==> src/rtl/counter_pkg.sv <==
// Shared definitions for the parametrised cascadable counter.
// Direction encodings and the WIDTH-bit terminal constant helper.
package counter_pkg;

    localparam logic DIR_UP   = 1'b1;
    localparam logic DIR_DOWN = 1'b0;

    // Terminal count; caller truncates to WIDTH so MODULUS == 2**WIDTH stays safe
    function automatic int unsigned term_const(input int unsigned modulus);
        return modulus - 1;
    endfunction

endpackage

==> src/rtl/counter_sync_param_if.sv <==
// Control/status bundle of counter_sync_param.
// master drives controls and load data; slave is the counter side.
interface counter_sync_param_if #(
    parameter int WIDTH = 4
);

    logic             sclr_n;
    logic             load_n;
    logic             enp;
    logic             ent;
    logic             up;
    logic             clr_ovf;
    logic [WIDTH-1:0] P;
    logic [WIDTH-1:0] Q;
    logic             rco;
    logic             wrap_q;
    logic             ovf;

    modport master (
        output sclr_n, load_n, enp, ent, up, clr_ovf, P,
        input  Q, rco, wrap_q, ovf
    );

    modport slave (
        input  sclr_n, load_n, enp, ent, up, clr_ovf, P,
        output Q, rco, wrap_q, ovf
    );

endinterface

==> src/rtl/counter_next.sv <==
// Next-count, wrap and terminal computation for counter_sync_param.
// Down counting exists only when COUNTER_UPDOWN_EN is defined.
module counter_next
    import counter_pkg::*;
#(
    parameter int WIDTH   = 4,
    parameter int MODULUS = 2 ** WIDTH
) (
    input  logic [WIDTH-1:0] q_i,
`ifdef COUNTER_UPDOWN_EN
    input  logic             up_i,
`endif
    output logic [WIDTH-1:0] nxt_o,
    output logic             wrap_o,
    output logic             term_o
);

    localparam logic [WIDTH-1:0] TERM = WIDTH'(term_const(MODULUS));

    logic             t_up;
    logic [WIDTH-1:0] n_up;

    assign t_up = (q_i >= TERM);
    assign n_up = t_up ? '0 : q_i + WIDTH'(1);

`ifdef COUNTER_UPDOWN_EN
    logic             t_dn;
    logic [WIDTH-1:0] n_dn;

    // Out-of-range loads just walk down until they reach the sequence
    assign t_dn = (q_i == '0);
    assign n_dn = t_dn ? TERM : q_i - WIDTH'(1);

    always_comb begin
        term_o = t_up;
        nxt_o  = n_up;
        if (up_i == DIR_DOWN) begin
            term_o = t_dn;
            nxt_o  = n_dn;
        end
    end
`else
    assign term_o = t_up;
    assign nxt_o  = n_up;
`endif

    assign wrap_o = term_o;

endmodule

==> src/rtl/counter_sync_param.sv <==
// Cascadable synchronous counter, 74163-style rco; registered wrap/ovf.
// Define COUNTER_UPDOWN_EN to honour the up input (default: up-only).
module counter_sync_param
    import counter_pkg::*;
#(
    parameter int WIDTH   = 4,
    parameter int MODULUS = 2 ** WIDTH
) (
    input logic                  clk,
    input logic                  clr_n,
    counter_sync_param_if.slave  bus
);

    logic [WIDTH-1:0] q_q, q_d;
    logic             pulse_q, pulse_d;
    logic             ovf_q, ovf_d;
    logic [WIDTH-1:0] nxt;
    logic             wrap;
    logic             term;
    logic             step;

    counter_next #(
        .WIDTH  (WIDTH),
        .MODULUS(MODULUS)
    ) u_next (
        .q_i   (q_q),
`ifdef COUNTER_UPDOWN_EN
        .up_i  (bus.up),
`endif
        .nxt_o (nxt),
        .wrap_o(wrap),
        .term_o(term)
    );

    assign step = bus.enp & bus.ent;

    always_comb begin
        q_d     = q_q;
        pulse_d = 1'b0;
        priority case (1'b1)
            !bus.sclr_n: q_d = '0;
            !bus.load_n: q_d = bus.P;
            step: begin
                q_d     = nxt;
                pulse_d = wrap;
            end
            default: q_d = q_q;
        endcase
        // A wrap on the same edge as clr_ovf keeps the flag set
        ovf_d = pulse_d | (ovf_q & ~bus.clr_ovf);
    end

    always_ff @(posedge clk or negedge clr_n) begin
        if (!clr_n) begin
            q_q     <= '0;
            pulse_q <= 1'b0;
            ovf_q   <= 1'b0;
        end else begin
            q_q     <= q_d;
            pulse_q <= pulse_d;
            ovf_q   <= ovf_d;
        end
    end

    assign bus.Q      = q_q;
    assign bus.rco    = bus.ent & term;
    assign bus.wrap_q = pulse_q;
    assign bus.ovf    = ovf_q;

endmodule

==> src/flat_wrapper.sv <==
// flat-port wrapper written by rule: the top's interface ports become plain ports
module counter_sync_param_flat import counter_pkg::*;
#(
    parameter int WIDTH   = 4,
    parameter int MODULUS = 2 ** WIDTH
)
  (clk, clr_n, bus_sclr_n, bus_load_n, bus_enp, bus_ent, bus_up, bus_clr_ovf, bus_P, bus_Q, bus_rco, bus_wrap_q, bus_ovf);
  counter_sync_param_if #(.WIDTH(WIDTH)) bus_i ();
  input logic clk;
  input logic clr_n;
  input wire logic [$bits(bus_i.sclr_n)-1:0] bus_sclr_n;
  input wire logic [$bits(bus_i.load_n)-1:0] bus_load_n;
  input wire logic [$bits(bus_i.enp)-1:0] bus_enp;
  input wire logic [$bits(bus_i.ent)-1:0] bus_ent;
  input wire logic [$bits(bus_i.up)-1:0] bus_up;
  input wire logic [$bits(bus_i.clr_ovf)-1:0] bus_clr_ovf;
  input wire logic [$bits(bus_i.P)-1:0] bus_P;
  output wire logic [$bits(bus_i.Q)-1:0] bus_Q;
  output wire logic [$bits(bus_i.rco)-1:0] bus_rco;
  output wire logic [$bits(bus_i.wrap_q)-1:0] bus_wrap_q;
  output wire logic [$bits(bus_i.ovf)-1:0] bus_ovf;
  assign bus_i.sclr_n = bus_sclr_n;
  assign bus_i.load_n = bus_load_n;
  assign bus_i.enp = bus_enp;
  assign bus_i.ent = bus_ent;
  assign bus_i.up = bus_up;
  assign bus_i.clr_ovf = bus_clr_ovf;
  assign bus_i.P = bus_P;
  assign bus_Q = bus_i.Q;
  assign bus_rco = bus_i.rco;
  assign bus_wrap_q = bus_i.wrap_q;
  assign bus_ovf = bus_i.ovf;
  counter_sync_param #(.WIDTH(WIDTH), .MODULUS(MODULUS)) u_core (.clk(clk), .clr_n(clr_n), .bus(bus_i));
endmodule
==> config.mk <==
export PLATFORM = asap7
export DESIGN_NAME = counter_sync_param_flat
export DESIGN_NICKNAME = d
export VERILOG_FILES = /design/src/rtl/counter_pkg.sv /design/src/rtl/counter_sync_param_if.sv /design/src/rtl/counter_next.sv /design/src/rtl/counter_sync_param.sv /design/src/flat_wrapper.sv
export SDC_FILE = /design/constraint.sdc
export NUM_CORES = 1
export LEC_CHECK = 0
export BUFFER_PORTS_ARGS = -buffer_cell BUFx4_ASAP7_75t_R
export CORE_AREA = 1 1 5.1 5.3
export CORNER = TC
export DETAILED_ROUTE_END_ITERATION = 8
export DIE_AREA = 0 0 6.1 6.3
export MAX_ROUTING_LAYER = M5
export SKIP_LAST_GASP = 1
export SLEW_MARGIN = 20
export SYNTH_ARGS = -nofsm -noshare
export SYNTH_HDL_FRONTEND = slang
export SYNTH_SLANG_ARGS = --single-unit
==> constraint.sdc <==
# times in ps, capacitances in fF
create_clock -name clk -period 280 [get_ports clk]
set_clock_uncertainty 20 [all_clocks]
set_input_delay 14 -clock clk [delete_from_list [all_inputs] [get_ports clk]]
set_output_delay 14 -clock clk [all_outputs]
set_load 5 [all_outputs]
==> out/metrics.csv, run 1 <==
stage;metric;value;unit
floorplan;Std-Cell Rows;15;
floorplan;Die Ht;6.30;µm
clock_network;Max Buffers Root-to-Sink;2;
sta;Worst Slack Setup Final;23.5;ps
drt;Final ANT Viol Nets;0;
placement;input/output buffers;17;
global_routing;pin count of the biggest net entering global routing;8;
drt;initial DRC count;0;
drt;drt wl/cell;0.931;µm
floorplan;die width;6.10;µm
global_routing;wire length of the first global-routing pass;171;µm
power;PwrDens;6090;mW/mm²
clock_network;CTS sink count;6;
yosys;Syn Area/Cell;0.136;µm²
clock_network;total CTS buffers;3;
worst_setup_path;Worst EP required;246;ps
drt;via count;423;
sta;setup TNS;0;ps
layout;sequential cell area;2.27;µm²
yosys;Ys Warns;1;
min_path;HP Class;in -> reg;
yosys;Post-Syn Instances;39;
floorplan;Std-Cell Core Area;16.4;µm²
layout;commonest non-fill, non-tap cells in the layout;BUFx4, BUFx2, INVx1;
global_routing;grt total ovfl;0;
drt;number of iterations in the first detailed-routing pass;1;
layout;count of nets after finishing;85;
worst_setup_path;Worst setup EP type;output port;
worst_setup_path;startpoint type of the worst setup path;register;
layout;fillers;101;
sta;RSZ-0062 raised after global routing;no;
layout;ANT cells;0;
worst_setup_path;crit path DAT;222;ps
yosys;Synth cell types;17;
flow_run;max-cap violation count;0;
layout;multi-input combinational cell area;2.65;µm²
power;P_leak;7.12;nW
sta;Slew Viols, Final;0;
yosys;Synth Cell Area;5.32;µm²
sta;Worst-Margin Slew;60.4;ps
floorplan;io pins;19;
placement;gpl congestion;0.472;
layout;share of post-route cells with drive strength above 1;0.620;
yosys;post-synthesis sequential area ratio;0.427;
clock_network;H-tree levels;1;
drt;DRC Markers;0;
power;VDD IR max;1430;µV
placement;DP Worst Slack;46.5;ps
global_routing;gr usage total;0.0486;
worst_setup_path;Max Fanout on Critical Path;4;
sta;final hold vios;0;
sta;FMAX;3.90;GHz
sta;final setup violation count;0;
sta;Rel. slew slack;0.811;
floorplan;full die area;38.4;µm²
clock_network;clock-pin slew on the worst setup and hold paths;12;ps
status;outcome;complete, no violations;
clock_network;TritonCTS clock tree;built;
layout;P&R area growth vs syn;66.8;%
clock_network;Root Driver;BUFx2;
sta;part of the cycle the worst path needs;0.916;
yosys;#FFs+latches synth;6;
sta;min Tclk post-route;256;ps
clock_network;Gates resized, CTS repair;0;
drt;wirelength, routed;94;µm
global_routing;vias in the first global route;442;
layout;commonest non-fill, non-tap cell in the layout;BUFx4;
clock_network;clock latency on the worst-skew pair;35;ps
worst_setup_path;crit path kind;reg -> out;
clock_network;Setup Buffers After CTS;0;
floorplan;Initial Utilization;0.324;
drt;Vias/cell;4.19;
placement;HPWL after detailed placement;83.4;µm
## power breakdown
part | internal [W] | switching [W] | total, W
clock network | 0.0000108 | 0.00000832 | 0.0000192
registers | 0.0000170 | 0.00000145 | 0.0000184
logic | 0.00000947 | 0.00000703 | 0.0000165
## sequential cells by signal, indices dropped and copies added (netlist names)
| signal | cells |
|---|---|
| u_core.bus.wrap_q | 1 |
| u_core.bus.ovf | 1 |
| u_core.bus.Q | 4 |
## cells in the mapped netlist
library cell | n | area share
DFFASRHQNx1 | 6 | 0.43
AND5x2 | 1 | 0.055
AO21x1 | 1 | 0.016
OA211x2 | 2 | 0.044
OR3x1 | 1 | 0.016
XNOR2x2 | 1 | 0.030
OAI21x1 | 3 | 0.066
NOR2x2 | 1 | 0.027
INVx1 | 8 | 0.066
OR2x2 | 1 | 0.016
OA21x2 | 3 | 0.058
AND2x2 | 6 | 0.099
NAND2x1 | 1 | 0.016
AO21x2 | 1 | 0.019
AND3x1 | 1 | 0.016
OR3x2 | 1 | 0.019
TIEHIx1 | 1 | 0.0082
## metrics by stage
| stage | util | instance area [µm²] | hold slack, ps | cells | power (W) |
|---|---|---|---|---|---|
| after floorplan | - | 5.54 | -27.2 | 44 | 0.0000267 |
| after global placement | 0.497 | 8.15 | -5.90 | 91 | 0.0000339 |
| after detailed placement | 0.497 | 8.15 | -5.74 | 91 | 0.0000340 |
| after CTS | 0.541 | 8.88 | 4.11 | 101 | 0.0000546 |
| after global routing | 0.541 | 8.88 | 2.85 | 101 | 0.0000568 |
| final | 0.541 | 8.88 | 4.59 | 101 | 0.0000541 |
## logic make-up after synthesis
| logic type | share of synthesized area |
|---|---|
| AND/OR/NAND/NOR | 0.266 |
| XOR/XNOR | 0.0301 |
| buffers and inverters | 0.0658 |
| AO/OA/AOI/OAI | 0.203 |
| flip-flops | 0.427 |
| other | 0.00822 |
## routing by layer
layer,vias up,global-route usage,wire length [µm]
M7,-,-,0
M5,0,0.0424,11
M6,0,-,0
M2,205,0.0691,34
M1,184,-,-
M4,11,0.0161,8
M3,23,0.0602,40
## area by class of cell
| cell class | count | share of cell area |
|---|---|---|
| sequential | 6 | 0.256 |
| timing repair buffer | 24 | 0.253 |
| tie | 6 | 0.0296 |
| clock buffer | 3 | 0.0246 |
| inverter | 8 | 0.0394 |
| multi-input combinational | 24 | 0.299 |
| tap | 30 | 0.0985 |
## worst paths after layout
path	from	endpoint	slack, ps	cells past startpoint
min in group asynchronous	clr_n	u_core.bus.ovf	5	4
setup / recovery	u_core.bus.Q[0]	bus_rco	24	4
hold reg to reg	u_core.bus.ovf	u_core.bus.ovf	51	2
setup reg to reg	u_core.bus.Q[0]	u_core.bus.wrap_q	44	4
max in group asynchronous	clr_n	u_core.bus.Q[0]	219	4
hold / removal	bus_sclr_n	u_core.bus.Q[3]	5	3
## worst max-delay path, cell delays in order (launching register included)
cell and delay [ps]:
DFFASRHQNx1 72, OR3x2 51, NOR2x2 14, AND2x2 21, BUFx4 28
## timing repair
item	4_1_cts	5_1_grt
setup endpoints to repair	0	0
endpoints found under the hold margin	12	0
hold buffers	7	0
Note: power is estimated with default switching activity, not from simulation.
==> inputs of run 2 (changes only) <==
--- a/config.mk
+++ b/config.mk
@@ -6,11 +6,14 @@
 export NUM_CORES = 1
 export LEC_CHECK = 0
 export BUFFER_PORTS_ARGS = -buffer_cell BUFx4_ASAP7_75t_R
-export CORE_AREA = 1 1 5.1 5.3
+export CELL_PAD_IN_SITES_DETAIL_PLACEMENT = 1
+export CELL_PAD_IN_SITES_GLOBAL_PLACEMENT = 1
+export CORE_MARGIN = 1
+export CORE_UTILIZATION = 33
 export CORNER = TC
 export DETAILED_ROUTE_END_ITERATION = 8
-export DIE_AREA = 0 0 6.1 6.3
 export MAX_ROUTING_LAYER = M5
+export PLACE_DENSITY_LB_ADDON = 0.1
 export SKIP_LAST_GASP = 1
 export SLEW_MARGIN = 20
 export SYNTH_ARGS = -nofsm -noshare
==> out/metrics.csv, run 2 (same netlist as run 1, synthesis figures left out) <==
stage;metric;value;unit;change
placement;DP Worst Slack;46.1;ps;was 46.5 ps
clock_network;TritonCTS clock tree;built;;unchanged
sta;FMAX;3.90;GHz;about the same
sta;final setup violation count;0;;unchanged
drt;WL M3;56;µm;was 40 µm
global_routing;pin count of the biggest net entering global routing;8;;unchanged
worst_setup_path;Max Fanout on Critical Path;4;;unchanged
power;Reg power frac;0.340;;was 0.341
drt;wirelength, routed;110;µm;was 94 µm
clock_network;Root Driver;BUFx2;;unchanged
worst_setup_path;CP Launch Point;u_core.bus.Q[1];;was u_core.bus.Q[0]
floorplan;Std-Cell Rows;14;;was 15
drt;DR WL M4;3;µm;was 8 µm
drt;Vias/cell;4.39;;was 4.19
clock_network;clock latency on the worst-skew pair;35;ps;about the same
status;outcome;complete, no violations;;unchanged
layout;share of post-route cells with drive strength above 1;0.620;;unchanged
sta;setup TNS;0;ps;unchanged
sta;Slew Viols, Final;0;;unchanged
drt;initial DRC count;9;;was 0
placement;gpl congestion;0.499;;was 0.472
power;PwrDens;6130;mW/mm²;was 6090 mW/mm²
floorplan;Initial Utilization;0.357;;was 0.324
worst_setup_path;crit path DAT;222;ps;about the same
clock_network;Max Buffers Root-to-Sink;2;;unchanged
sta;min Tclk post-route;256;ps;about the same
worst_setup_path;Worst EP required;246;ps;about the same
clock_network;Gates resized, CTS repair;0;;unchanged
clock_network;CTS sink count;6;;unchanged
placement;input/output buffers;17;;unchanged
clock_network;H-tree levels;1;;unchanged
layout;fillers;125;;was 101
drt;wire length on M2;44;µm;was 34 µm
global_routing;grt total ovfl;0;;unchanged
drt;number of iterations in the first detailed-routing pass;2;;was 1
clock_network;# hold bufs at CTS;7;;unchanged
global_routing;wire length of the first global-routing pass;192;µm;was 171 µm
drt;drt wl/cell;1.11;µm;was 0.931 µm
power;clock power share;0.352;;was 0.354
sta;final hold vios;0;;unchanged
floorplan;Die Ht;6.02;µm;was 6.30 µm
layout;multi-input combinational cell area;2.65;µm²;unchanged
worst_setup_path;r2r startpoint;u_core.bus.Q[1];;was u_core.bus.Q[0]
floorplan;Std-Cell Core Area;14.9;µm²;was 16.4 µm²
sta;Worst Slack Setup Final;23.7;ps;was 23.5 ps
sta;Rel. slew slack;0.809;;was 0.811
global_routing;gr usage total;0.0573;;was 0.0486
power;internal power;0.0000373;W;about the same
layout;max FFs per register;4;;unchanged
clock_network;Setup Buffers After CTS;0;;unchanged
drt;Final ANT Viol Nets;0;;unchanged
floorplan;io pins;19;;unchanged
global_routing;vias in the first global route;481;;was 442
power;combinational power share;0.308;;was 0.305
power;P_leak;7.12;nW;unchanged
layout;fin cells;99;;was 101
layout;count of nets after finishing;85;;unchanged
layout;sequential cell area;2.27;µm²;unchanged
placement;HPWL after detailed placement;91.3;µm;was 83.4 µm
sta;Worst-Margin Slew;61.3;ps;was 60.4 ps
power;Net Sw Frac;0.311;;about the same
placement;dpl cells;89;;was 91
floorplan;die width;6.02;µm;was 6.10 µm
layout;P&R area growth vs syn;65.7;%;was 66.8%
sta;part of the cycle the worst path needs;0.915;;was 0.916
power;Pwr Total;0.0000541;W;about the same
worst_setup_path;startpoint type of the worst setup path;register;;unchanged
sta;RSZ-0062 raised after global routing;no;;unchanged
clock_network;total CTS buffers;3;;unchanged
min_path;HP Class;in -> reg;;unchanged
floorplan;full die area;36.2;µm²;was 38.4 µm²
clock_network;clock-pin slew on the worst setup and hold paths;12;ps;about the same
worst_setup_path;Worst setup EP type;output port;;unchanged
drt;DRC Markers;0;;unchanged
layout;commonest non-fill, non-tap cells in the layout;BUFx4, BUFx2, INVx1;;unchanged
flow_run;max-cap violation count;0;;unchanged
min_path;worst hold start;bus_sclr_n;;unchanged
worst_setup_path;crit path kind;reg -> out;;unchanged
power;switching power;0.0000168;W;about the same
layout;ANT cells;0;;unchanged
drt;via count;435;;was 423
layout;commonest non-fill, non-tap cell in the layout;BUFx4;;unchanged
power;VDD IR max;1770;µV;was 1430 µV
run 2: layer usage:
| metal | global-route usage | up-vias | share of wire |
|---|---|---|---|
| M1 | - | 184 | - |
| M2 | 0.0812 | 223 | 0.40 |
| M3 | 0.0932 | 20 | 0.51 |
| M4 | 0.00844 | 8 | 0.027 |
| M5 | 0.0310 | 0 | 0.045 |
| M6 | - | 0 | 0 |
| M7 | - | - | 0 |
run 2: per-stage QoR:
stage	instance area (µm²)	util	hold WS, ps
detailed placement	8.09	0.543	-5.88
finish	8.82	0.592	4.35
global route	8.82	0.592	4.24
global placement	8.09	0.543	-5.85
floorplan	5.54	-	-27.2
CTS	8.82	0.592	4.57
run 2: path summary, 6_finish.rpt:
| path | slack (ps) | cells past startpoint | endpoint |
|---|---|---|---|
| max in group asynchronous | 216 | 4 | u_core.bus.Q[1] |
| min | 4 | 3 | u_core.bus.Q[3] |
| min in group asynchronous | 9 | 4 | u_core.bus.Q[3] |
| max reg2reg | 44 | 4 | u_core.bus.wrap_q |
| max | 24 | 4 | bus_rco |
| min reg2reg | 52 | 2 | u_core.bus.ovf |
run 2: layout make-up:
type | count | area share
Clock buffer | 3 | 0.0248
Inverter | 8 | 0.0397
Multi-Input combinational cell | 24 | 0.301
Sequential cell | 6 | 0.258
Tap cell | 28 | 0.0926
Tie cell | 6 | 0.0298
Timing Repair Buffer | 24 | 0.255
run 2: worst max-delay path: stages (launching register included):
cell         delay [ps]
DFFASRHQNx1          72
OR3x2                50
NOR2x2               14
AND2x2               22
BUFx4                28
run 2: power by group through the flow:
| stage | clock [W] | combinational, W | sequential [W] |
|---|---|---|---|
| 4_1_cts | 0.0000192 | 0.0000168 | 0.0000184 |
| 3_3_place_gp | 0 | 0.0000152 | 0.0000187 |
| 2_1_floorplan | 0 | 0.00000814 | 0.0000185 |
| 5_1_grt | 0.0000204 | 0.0000175 | 0.0000185 |
| 3_5_place_dp | 0 | 0.0000153 | 0.0000188 |
| 6_report | 0.0000191 | 0.0000166 | 0.0000184 |
==> inputs of run 3 (changes only) <==
--- a/config.mk
+++ b/config.mk
@@ -13,7 +13,7 @@
 export CORNER = TC
 export DETAILED_ROUTE_END_ITERATION = 8
 export MAX_ROUTING_LAYER = M5
-export PLACE_DENSITY_LB_ADDON = 0.1
+export PLACE_DENSITY = 0.71
 export SKIP_LAST_GASP = 1
 export SLEW_MARGIN = 20
 export SYNTH_ARGS = -nofsm -noshare
==> out/metrics.csv, run 3 (same netlist as run 1, synthesis figures left out) <==
stage;metric;value;unit;change
worst_setup_path;CP cell instances;OR3x2 -> NOR2x2 -> AND2x2 -> BUFx4;;unchanged
drt;Vias/cell;4.46;;was 4.39
power;PwrDens;6140;mW/mm²;was 6130 mW/mm²
clock_network;TritonCTS clock tree;built;;unchanged
layout;fillers;118;;was 125
sta;final setup violation count;0;;unchanged
status;outcome;complete, no violations;;unchanged
placement;dpl cells;89;;unchanged
layout;share of post-route cells with drive strength above 1;0.620;;unchanged
layout;count of nets after finishing;85;;unchanged
power;Net Sw Frac;0.311;;about the same
drt;drt wl/cell;1.06;µm;was 1.11 µm
layout;commonest non-fill, non-tap cell in the layout;BUFx4;;unchanged
drt;wirelength, routed;105;µm;was 110 µm
global_routing;M4 Track Usage GR;0.0169;;was 0.00844
power;switching power;0.0000169;W;was 0.0000168 W
placement;input/output buffers;17;;unchanged
worst_setup_path;Max Fanout on Critical Path;4;;unchanged
floorplan;Std-Cell Rows;14;;unchanged
floorplan;die width;6.02;µm;unchanged
global_routing;busiest layer in global routing;M2;;was M3
sta;FMAX;3.88;GHz;was 3.90 GHz
global_routing;grt total ovfl;0;;unchanged
drt;Final ANT Viol Nets;0;;unchanged
power;clock power share;0.352;;about the same
worst_setup_path;startpoint type of the worst setup path;register;;unchanged
clock_network;clock-pin slew on the worst setup and hold paths;12;ps;about the same
min_path;worst hold start;bus_sclr_n;;unchanged
floorplan;io pins;19;;unchanged
sta;RSZ-0062 raised after global routing;no;;unchanged
power;combinational power share;0.308;;about the same
layout;commonest non-fill, non-tap cells in the layout;BUFx4, BUFx2, INVx1;;unchanged
clock_network;clock latency on the worst-skew pair;35;ps;about the same
sta;min Tclk post-route;258;ps;was 256 ps
global_routing;GR Util M2;0.0803;;was 0.0812
sta;Slew Viols, Final;0;;unchanged
layout;max FFs per register;4;;unchanged
drt;DRC Markers;0;;unchanged
sta;Worst-Margin Slew;64.2;ps;was 61.3 ps
sta;setup TNS;0;ps;unchanged
worst_setup_path;crit path kind;reg -> out;;unchanged
flow_run;max-cap violation count;0;;unchanged
floorplan;Die Ht;6.02;µm;unchanged
global_routing;grt M3 use;0.0740;;was 0.0932
clock_network;H-tree levels;1;;unchanged
layout;fin util;0.592;;unchanged
sta;final hold vios;0;;unchanged
worst_setup_path;Worst setup EP type;output port;;unchanged
power;P_leak;7.12;nW;unchanged
floorplan;Initial Utilization;0.357;;unchanged
layout;ANT cells;0;;unchanged
layout;P&R area growth vs syn;65.7;%;unchanged
drt;via count;442;;was 435
worst_setup_path;Slowest-stage cell, CP;DFFASRHQNx1;;unchanged
global_routing;pin count of the biggest net entering global routing;8;;unchanged
placement;gpl congestion;0.491;;was 0.499
worst_setup_path;Worst EP required;246;ps;about the same
power;Reg power frac;0.340;;about the same
worst_setup_path;Crit path buffers/inverters;1;;unchanged
global_routing;wire length of the first global-routing pass;185;µm;was 192 µm
worst_setup_path;CP Launch Point;u_core.bus.Q[0];;was u_core.bus.Q[1]
power;VDD IR max;1400;µV;was 1770 µV
floorplan;full die area;36.2;µm²;unchanged
min_path;HP Class;in -> reg;;unchanged
power;internal power;0.0000373;W;about the same
clock_network;Max Buffers Root-to-Sink;2;;unchanged
clock_network;total CTS buffers;3;;unchanged
drt;number of iterations in the first detailed-routing pass;2;;unchanged
drt;initial DRC count;1;;was 9
clock_network;CTS sink count;6;;unchanged
worst_setup_path;cell family with most CP delay;simple AND/OR/NAND/NOR gates;;unchanged
sta;Rel. slew slack;0.799;;was 0.809
sta;part of the cycle the worst path needs;0.921;;was 0.915
worst_setup_path;r2r startpoint;u_core.bus.Q[0];;was u_core.bus.Q[1]
worst_setup_path;crit path DAT;224;ps;was 222 ps
worst_setup_path;Worst path max stage delay;72;ps;about the same
placement;HPWL after detailed placement;92.3;µm;was 91.3 µm
global_routing;gr usage total;0.0538;;was 0.0573
layout;fin cells;99;;unchanged
clock_network;Root Driver;BUFx2;;unchanged
global_routing;vias in the first global route;476;;was 481
floorplan;Std-Cell Core Area;14.9;µm²;unchanged
run 3: cell counts in the layout (fill, tap and decap cells not counted):
No cell type changed its count.
run 3: stage by stage:
stage | hold slack, ps | area [µm²] | power (W) | setup slack, ps
final | 4.89 | 8.82 | 0.0000541 | 22.3
after global routing | 3.63 | 8.82 | 0.0000565 | 16.4
after CTS | 4.30 | 8.82 | 0.0000545 | 22.2
after detailed placement | -5.86 | 8.09 | 0.0000341 | 47.3
after global placement | -5.81 | 8.09 | 0.0000340 | 46.5
after floorplan | -27.2 | 5.54 | 0.0000267 | 54.2
run 3: timing repair:
action,4_1_cts,5_1_grt
hold buffers,7,0
endpoints found under the hold margin,12,0
setup buffers,0,0
resized for setup,0,0
setup endpoints to repair,0,0
run 3: path summary, 6_finish.rpt:
kind,end,slack (ps),cells past startpoint
worst max-delay path,bus_rco,22,4
worst min-delay path,u_core.bus.Q[3],5,3
worst max register to register,u_core.bus.wrap_q,43,4
worst min register to register,u_core.bus.ovf,51,2
max in group asynchronous,u_core.bus.Q[2],219,4
min in group asynchronous,u_core.bus.Q[0],6,4
run 3: area by class of cell:
| cell class | instances | area [µm²] | area share |
|---|---|---|---|
| multi-input combinational | 24 | 2.65 | 0.301 |
| sequential | 6 | 2.27 | 0.258 |
| timing repair buffer | 24 | 2.25 | 0.255 |
| tap | 28 | 0.816 | 0.0926 |
| inverter | 8 | 0.350 | 0.0397 |
| tie | 6 | 0.262 | 0.0298 |
| clock buffer | 3 | 0.219 | 0.0248 |
run 3: power by group through the flow:
stage	combinational [W]	sequential [W]	clock, W
finish	0.0000167	0.0000184	0.0000190
global route	0.0000174	0.0000185	0.0000206
CTS	0.0000168	0.0000184	0.0000193
detailed placement	0.0000153	0.0000187	0
global placement	0.0000153	0.0000187	0
floorplan	0.00000814	0.0000185	0
run 3: worst reg2reg max path, delay by kind of cell, from the launching register on:
family,cells,stage delay (ps)
and+or+nand+nor,3,109
DFF,1,72
buffers and inverters,1,19
run 3: layer usage:
| layer | up-vias | wire (µm) | part of all wire |
|---|---|---|---|
| M7 | - | 0 | 0 |
| M6 | 0 | 0 | 0 |
| M5 | 0 | 7 | 0.067 |
| M4 | 8 | 10 | 0.095 |
| M3 | 25 | 45 | 0.43 |
| M2 | 225 | 41 | 0.39 |
| M1 | 184 | - | - |
